**src/rtl/cruise_pkg.sv**
```systemverilog
// Shared types, widths and saturating helpers for the cruise controller.
package cruise_pkg;

    localparam int SPEED_W  = 8;
    localparam int FUEL_W   = 4;
    localparam int LAW_W    = 11;
    localparam int FUEL_MAX = (1 << FUEL_W) - 1;

    typedef enum logic [1:0] {
        IDLE    = 2'd0,
        CRUISE  = 2'd1,
        SUSPEND = 2'd2
    } state_t;

    // Saturate a signed fuel-law result into the unsigned fuel command range.
    function automatic logic [FUEL_W-1:0] clamp_fuel(input logic signed [LAW_W-1:0] f);
        logic signed [LAW_W-1:0] hi;
        hi = LAW_W'(FUEL_MAX);
        if (f < 0) begin
            return '0;
        end else if (f > hi) begin
            return FUEL_W'(FUEL_MAX);
        end else begin
            return f[FUEL_W-1:0];
        end
    endfunction

    // Saturate a signed, widened speed value into [lo, hi].
    function automatic logic [SPEED_W-1:0] clamp_speed(
        input logic signed [SPEED_W+1:0] v,
        input logic        [SPEED_W-1:0] lo,
        input logic        [SPEED_W-1:0] hi
    );
        if (v < $signed({2'b00, lo})) begin
            return lo;
        end else if (v > $signed({2'b00, hi})) begin
            return hi;
        end else begin
            return v[SPEED_W-1:0];
        end
    endfunction

endpackage

```
**src/rtl/cruise_fuel_law.sv**
```systemverilog
// Proportional fuel law: fuel = clamp(BASE_FUEL + ((target - speed) >>> GAIN_SHIFT), 0, 15).
// Purely combinational; the controller decides when the result is latched.
module cruise_fuel_law
    import cruise_pkg::*;
#(
    parameter int unsigned BASE_FUEL  = 4,
    parameter int unsigned GAIN_SHIFT = 1
) (
    input  logic [SPEED_W-1:0] target,
    input  logic [SPEED_W-1:0] speed,
    output logic [FUEL_W-1:0]  fuel
);

    logic signed [SPEED_W:0]   err;
    logic signed [LAW_W-1:0]   err_ext;
    logic signed [LAW_W-1:0]   err_scaled;
    logic signed [LAW_W-1:0]   f;

    // Error is formed at 9 bits so the full +/-255 span is exact, then widened
    // before the shift and offset so the sum can never wrap ahead of the clamp.
    always_comb begin
        err        = $signed({1'b0, target}) - $signed({1'b0, speed});
        err_ext    = {{(LAW_W-SPEED_W-1){err[SPEED_W]}}, err};
        err_scaled = err_ext >>> GAIN_SHIFT;
        f          = err_scaled + $signed(LAW_W'(BASE_FUEL));
        fuel       = clamp_fuel(f);
    end

endmodule

```
**src/rtl/cruise_controller.sv**
```systemverilog
// Cruise controller: button FSM (IDLE / CRUISE / SUSPEND), target register,
// fuel update timer and registered fuel command closing the speed loop.
module cruise_controller
    import cruise_pkg::*;
#(
    parameter int unsigned UPDATE_CYCLES = 16,
    parameter int unsigned BASE_FUEL     = 4,
    parameter int unsigned GAIN_SHIFT    = 1,
    parameter int unsigned STEP          = 2,
    parameter int unsigned MIN_SPEED     = 30,
    parameter int unsigned MAX_SPEED     = 200
) (
    input  logic               clk,
    input  logic               rst,
    input  logic [SPEED_W-1:0] current_speed,
    input  logic               set,
    input  logic               resume,
    input  logic               cancel,
    input  logic               brake,
    input  logic               inc,
    input  logic               dec,
    output logic [FUEL_W-1:0]  fuel,
    output logic [SPEED_W-1:0] target_speed,
    output logic               engaged,
    output logic               fuel_upd
);

    localparam int TIMER_W = (UPDATE_CYCLES > 2) ? $clog2(UPDATE_CYCLES) : 1;
    localparam logic [TIMER_W-1:0] TIMER_LAST = TIMER_W'(UPDATE_CYCLES - 1);
    localparam logic [SPEED_W-1:0] MIN_SPD    = SPEED_W'(MIN_SPEED);
    localparam logic [SPEED_W-1:0] MAX_SPD    = SPEED_W'(MAX_SPEED);
    localparam logic [FUEL_W-1:0]  BASE_CMD   = FUEL_W'(BASE_FUEL);

    state_t               state;
    state_t               state_nxt;
    logic [TIMER_W-1:0]   timer;
    logic [TIMER_W-1:0]   timer_nxt;
    logic [SPEED_W-1:0]   target_nxt;
    logic [FUEL_W-1:0]    fuel_nxt;
    logic                 fuel_upd_nxt;
    logic [FUEL_W-1:0]    law_fuel;

    logic                 speed_ok;
    logic                 set_go;
    logic                 adjust;
    logic                 entering;
    logic                 recapture;
    logic                 terminal;
    logic [SPEED_W-1:0]   target_up;
    logic [SPEED_W-1:0]   target_dn;

    cruise_fuel_law #(
        .BASE_FUEL  (BASE_FUEL),
        .GAIN_SHIFT (GAIN_SHIFT)
    ) u_fuel_law (
        .target (target_speed),
        .speed  (current_speed),
        .fuel   (law_fuel)
    );

    // Qualified button events, decoded once so FSM and datapath agree on priority
    // (cancel > brake > set > resume > inc/dec). A pressed set occupies its priority
    // slot even when the speed is out of range, so it masks resume and inc/dec.
    always_comb begin
        speed_ok  = (current_speed >= MIN_SPD) && (current_speed <= MAX_SPD);
        set_go    = !cancel && !brake && set && speed_ok;
        adjust    = (state == CRUISE) && !cancel && !brake && !set && !resume && (inc ^ dec);
        target_up = clamp_speed($signed({2'b00, target_speed}) + $signed((SPEED_W+2)'(STEP)),
                                MIN_SPD, MAX_SPD);
        target_dn = clamp_speed($signed({2'b00, target_speed}) - $signed((SPEED_W+2)'(STEP)),
                                MIN_SPD, MAX_SPD);
        terminal  = (timer == TIMER_LAST);
    end

    // State and registered outputs; rst overrides every button.
    always_ff @(posedge clk) begin
        if (rst) begin
            state        <= IDLE;
            timer        <= '0;
            target_speed <= '0;
            fuel         <= '0;
            fuel_upd     <= 1'b0;
        end else begin
            state        <= state_nxt;
            timer        <= timer_nxt;
            target_speed <= target_nxt;
            fuel         <= fuel_nxt;
            fuel_upd     <= fuel_upd_nxt;
        end
    end

    // Next-state decode from the prioritised buttons.
    always_comb begin
        state_nxt = state;
        unique case (state)
            IDLE: begin
                if (set_go) state_nxt = CRUISE;
            end
            CRUISE: begin
                if (cancel)     state_nxt = IDLE;
                else if (brake) state_nxt = SUSPEND;
            end
            SUSPEND: begin
                if (cancel)                                  state_nxt = IDLE;
                else if (set_go)                             state_nxt = CRUISE;
                else if (!brake && !set && resume)           state_nxt = CRUISE;
            end
            default: state_nxt = IDLE;
        endcase
    end

    // Next values of target, timer and fuel. Any transition out of CRUISE takes
    // precedence over a pending terminal-count update.
    always_comb begin
        target_nxt   = target_speed;
        timer_nxt    = '0;
        fuel_nxt     = '0;
        fuel_upd_nxt = 1'b0;
        entering     = (state_nxt == CRUISE) && (state != CRUISE);
        recapture    = (state == CRUISE) && set_go;

        if (cancel) begin
            target_nxt = '0;
        end else if (set_go) begin
            target_nxt = current_speed;
        end else if (adjust) begin
            target_nxt = inc ? target_up : target_dn;
        end

        if (state_nxt == CRUISE) begin
            if (entering) begin
                fuel_nxt = BASE_CMD;
            end else if (recapture) begin
                fuel_nxt = fuel;
            end else if (terminal) begin
                fuel_nxt     = law_fuel;
                fuel_upd_nxt = 1'b1;
            end else begin
                fuel_nxt  = fuel;
                timer_nxt = timer + TIMER_W'(1);
            end
        end
    end

    // engaged follows the registered state directly.
    assign engaged = (state == CRUISE);

endmodule

```
**config.mk**
```make
export PLATFORM = asap7
export DESIGN_NAME = cruise_controller
export DESIGN_NICKNAME = d
export VERILOG_FILES = /design/src/rtl/cruise_pkg.sv /design/src/rtl/cruise_fuel_law.sv /design/src/rtl/cruise_controller.sv
export SDC_FILE = /design/constraint.sdc
export NUM_CORES = 1
export LEC_CHECK = 0
export BUFFER_PORTS_ARGS = -buffer_cell BUFx2_ASAP7_75t_R
export CAP_MARGIN = 30
export CORE_ASPECT_RATIO = 1.1
export CORE_MARGIN = 3
export CORE_UTILIZATION = 40
export CORNER = TC
export CTS_BUF_LIST = BUFx8_ASAP7_75t_R
export DETAILED_ROUTE_END_ITERATION = 16
export PLACE_DENSITY = 0.66
export REMOVE_ABC_BUFFERS = 1
export SLEW_MARGIN = 5
export SYNTH_ARGS = -nofsm -noshare
export SYNTH_HDL_FRONTEND = slang
export SYNTH_SLANG_ARGS = --single-unit
```
**constraint.sdc**
```tcl
# times in ps, capacitances in fF
create_clock -name clk -period 550 [get_ports clk]
set_input_delay 110 -clock clk [delete_from_list [all_inputs] [get_ports clk]]
set_output_delay 110 -clock clk [all_outputs]
set_load 5 [all_outputs]
```
==> impl_metrics.env <==
export IMPL_powerDensity_mw_per_mm2=3090
export IMPL_avgSynthCellArea_um2=0.121
export IMPL_relSlewSlack=0.507
export IMPL_final_util=0.461
export IMPL_r2r_start="target_speed[1]"
export IMPL_start_kind="register"
export IMPL_final_hold_viol_count=0
export IMPL_cts_inserted_buffers=3
export IMPL_power_total_uw=99.7
export IMPL_worst_path_max_fanout=13
export IMPL_postCtsSetupBuffers=0
export IMPL_synth_cells=241
export IMPL_synth_area_leaders="DFFHQNx1, XNOR2x2, OA211x2"
export IMPL_numClockSinks=19
export IMPL_vias_per_cell=6.86
export IMPL_row_count=32
export IMPL_tns_ps=0
export IMPL_synth_seq_cells=19
export IMPL_ctsLongestPathBuffers=2
export IMPL_drive_above_1_share=0.442
export IMPL_chipHeight_um=15.0
export IMPL_setup_viol=0
export IMPL_critPathRequiredTime_ps=581
export IMPL_crit_start="target_speed[1]"
export IMPL_die_x_um=14.1
export IMPL_report_final_slew_viol_count=0
export IMPL_synth_cell_types=42
export IMPL_drt_initial_drc_count=75
export IMPL_fin_crit_sh=0.747
export IMPL_cts_tree="built"
export IMPL_diodes=0
export IMPL_place_inst=320
export IMPL_ios=30
export IMPL_ir_worst_vdd_uv=844
export IMPL_firstDrtPassIters=4
export IMPL_wl_per_cell_um=2.02
export IMPL_leakagePower_uw=0.0293
export IMPL_synth_largest_area_cell="DFFHQNx1"
export IMPL_rsz0062_at_grt="no"
export IMPL_cts_hold_fix_buffers=0
export IMPL_vias=2224
export IMPL_grt_pass1_vias=2022
export IMPL_nFillCells=378
export IMPL_synth_top_area_share=0.190
export IMPL_ys_seq_area_frac=0.190
export IMPL_clk_latency_ps=45
export IMPL_grt_pass1_wl_um=1020
export IMPL_gr_total_overflow=0
export IMPL_buffer_ports_inserted=29
export IMPL_cts_root_buf="BUFx8"
export IMPL_cts_resized=0
export IMPL_whs_ps=66.9
export IMPL_outcome="finished, final reports clean"
export IMPL_ctsHtreeMaxLevel=1
export IMPL_syn_area_um2=29.2
export IMPL_synth_commonest_cells="INVx1, DFFHQNx1, AO21x1"
export IMPL_end_kind="register"
export IMPL_clock_skew_ps=1.87
export IMPL_dieArea_um2=212
export IMPL_final_nets=278
export IMPL_grt_max_degree=20
export IMPL_ant_nets=0
export IMPL_cap_violations=0
export IMPL_yosysMostFrequentCell="INVx1"
export IMPL_cp_arrival_ps=442
export IMPL_detailedPlacementHpwl_um=525
export IMPL_register_area_um2=5.54
export IMPL_final_cell_count_no_fill=324
export IMPL_core_area_um2=70.0
export IMPL_start_util=0.417
export IMPL_period_minus_slack_ps=411
export IMPL_gp_congestion=0.523
export IMPL_max_freq_mhz=2430
export IMPL_drc=0
export IMPL_area_growth_pct=10.5
export IMPL_ys_warn_count=1
export IMPL_synth_flop_cell="DFFHQNx1"
export IMPL_multi_input_area_um2=21.0
export IMPL_grtUsageTotal=0.0363
export IMPL_hp_class="reg2reg"
export IMPL_hold_start="timer[2]"
export IMPL_clk_pin_slew_worst_paths_ps=16
export IMPL_async_flop_share=0
export IMPL_drt_total_wl_um=655
export IMPL_worstSetupPathType="reg2reg"
export IMPL_worst_pin_slew_ps=158
-- registers in the layout (all words and copies together) (netlist names) --
name,count
fuel_upd,1
fuel,4
timer,4
state,2
target_speed,8
-- power by group --
| part | leakage [uW] | total [uW] | switching [uW] | internal [uW] |
|---|---|---|---|---|
| Sequential | 0.00416 | 42.4 | 0.895 | 41.5 |
| Combinational | 0.0244 | 24.9 | 12.9 | 12.0 |
| Clock | 0.000742 | 32.4 | 13.5 | 18.9 |
-- worst paths after layout --
check	to	slack, ps	cells after the start
min	timer[2]	67	2
max reg2reg	fuel[0]	139	9
min reg2reg	timer[2]	67	2
max	fuel[0]	139	9
-- stage by stage --
| stage | setup slack, ps | cell area [um^2] |
|---|---|---|
| 4_1_cts | 141 | 32.3 |
| 3_3_place_gp | 134 | 31.7 |
| 6_report | 139 | 32.3 |
| 2_1_floorplan | 131 | 27.7 |
| 3_5_place_dp | 132 | 31.7 |
| 5_1_grt | 124 | 32.3 |
-- cells in the final DEF (no fill, tap or decap) --
cell	n
OA21x2	10
OAI22x1	1
OR2x2	14
INVx2	1
AOI21x1	4
AO32x2	1
OAI21x1	4
AO22x2	1
AOI22x1	2
DFFHQNx1	19
INVx1	28
BUFx2	29
AO32x1	5
AOI221x1	4
AO21x1	17
AND3x2	1
OA22x2	2
AO221x1	5
AND3x1	10
OA31x2	1
XNOR2x1	4
OR3x1	10
AND4x1	1
NOR3x1	1
BUFx8	3
AOI211x1	3
OR4x1	6
NOR3x2	1
NAND2x1	9
AND2x2	14
FAx1	1
OR5x1	1
NOR2x1	9
XOR2x2	3
AND5x1	1
OA221x2	3
MAJx2	4
AND2x4	1
OA211x2	13
XNOR2x2	13
-- layer usage --
| layer | GRT usage | wire [um] | share of wire | vias to the layer above |
|---|---|---|---|---|
| M7 | 0 | 0 | 0 | - |
| M6 | 0 | 0 | 0 | 0 |
| M5 | 0.0140 | 35 | 0.053 | 0 |
| M4 | 0.0173 | 71 | 0.11 | 18 |
| M3 | 0.0696 | 308 | 0.47 | 114 |
| M2 | 0.0762 | 239 | 0.36 | 1202 |
| M1 | - | - | - | 890 |
-- worst max-delay path, stage by stage, from the launching register on --
cell	delay [ps]
DFFHQNx1	89
INVx1	47
FAx1	39
MAJx2	39
OA221x2	33
OR2x2	28
XNOR2x1	27
OR4x1	39
AO21x1	33
AOI221x1	21
-- final cells by class --
cell class / instances / share of cell area
Multi-Input combinational cell: 180 / 0.649
Sequential cell: 19 / 0.172
Timing Repair Buffer: 29 / 0.0655
Tap cell: 64 / 0.0578
Inverter: 28 / 0.0384
Clock buffer: 3 / 0.0163
Clock inverter: 1 / 0.00136
-- kinds of logic after synthesis --
logic type      after synthesis  share of synthesized area
compound gates               76                      0.326
xor+xnor                     20                      0.112
fa+ha+maj                     5                     0.0250
buf+inv                      42                     0.0933
flops                        19                      0.190
simple gates                 79                      0.254
(Power assumes the default switching activity.)
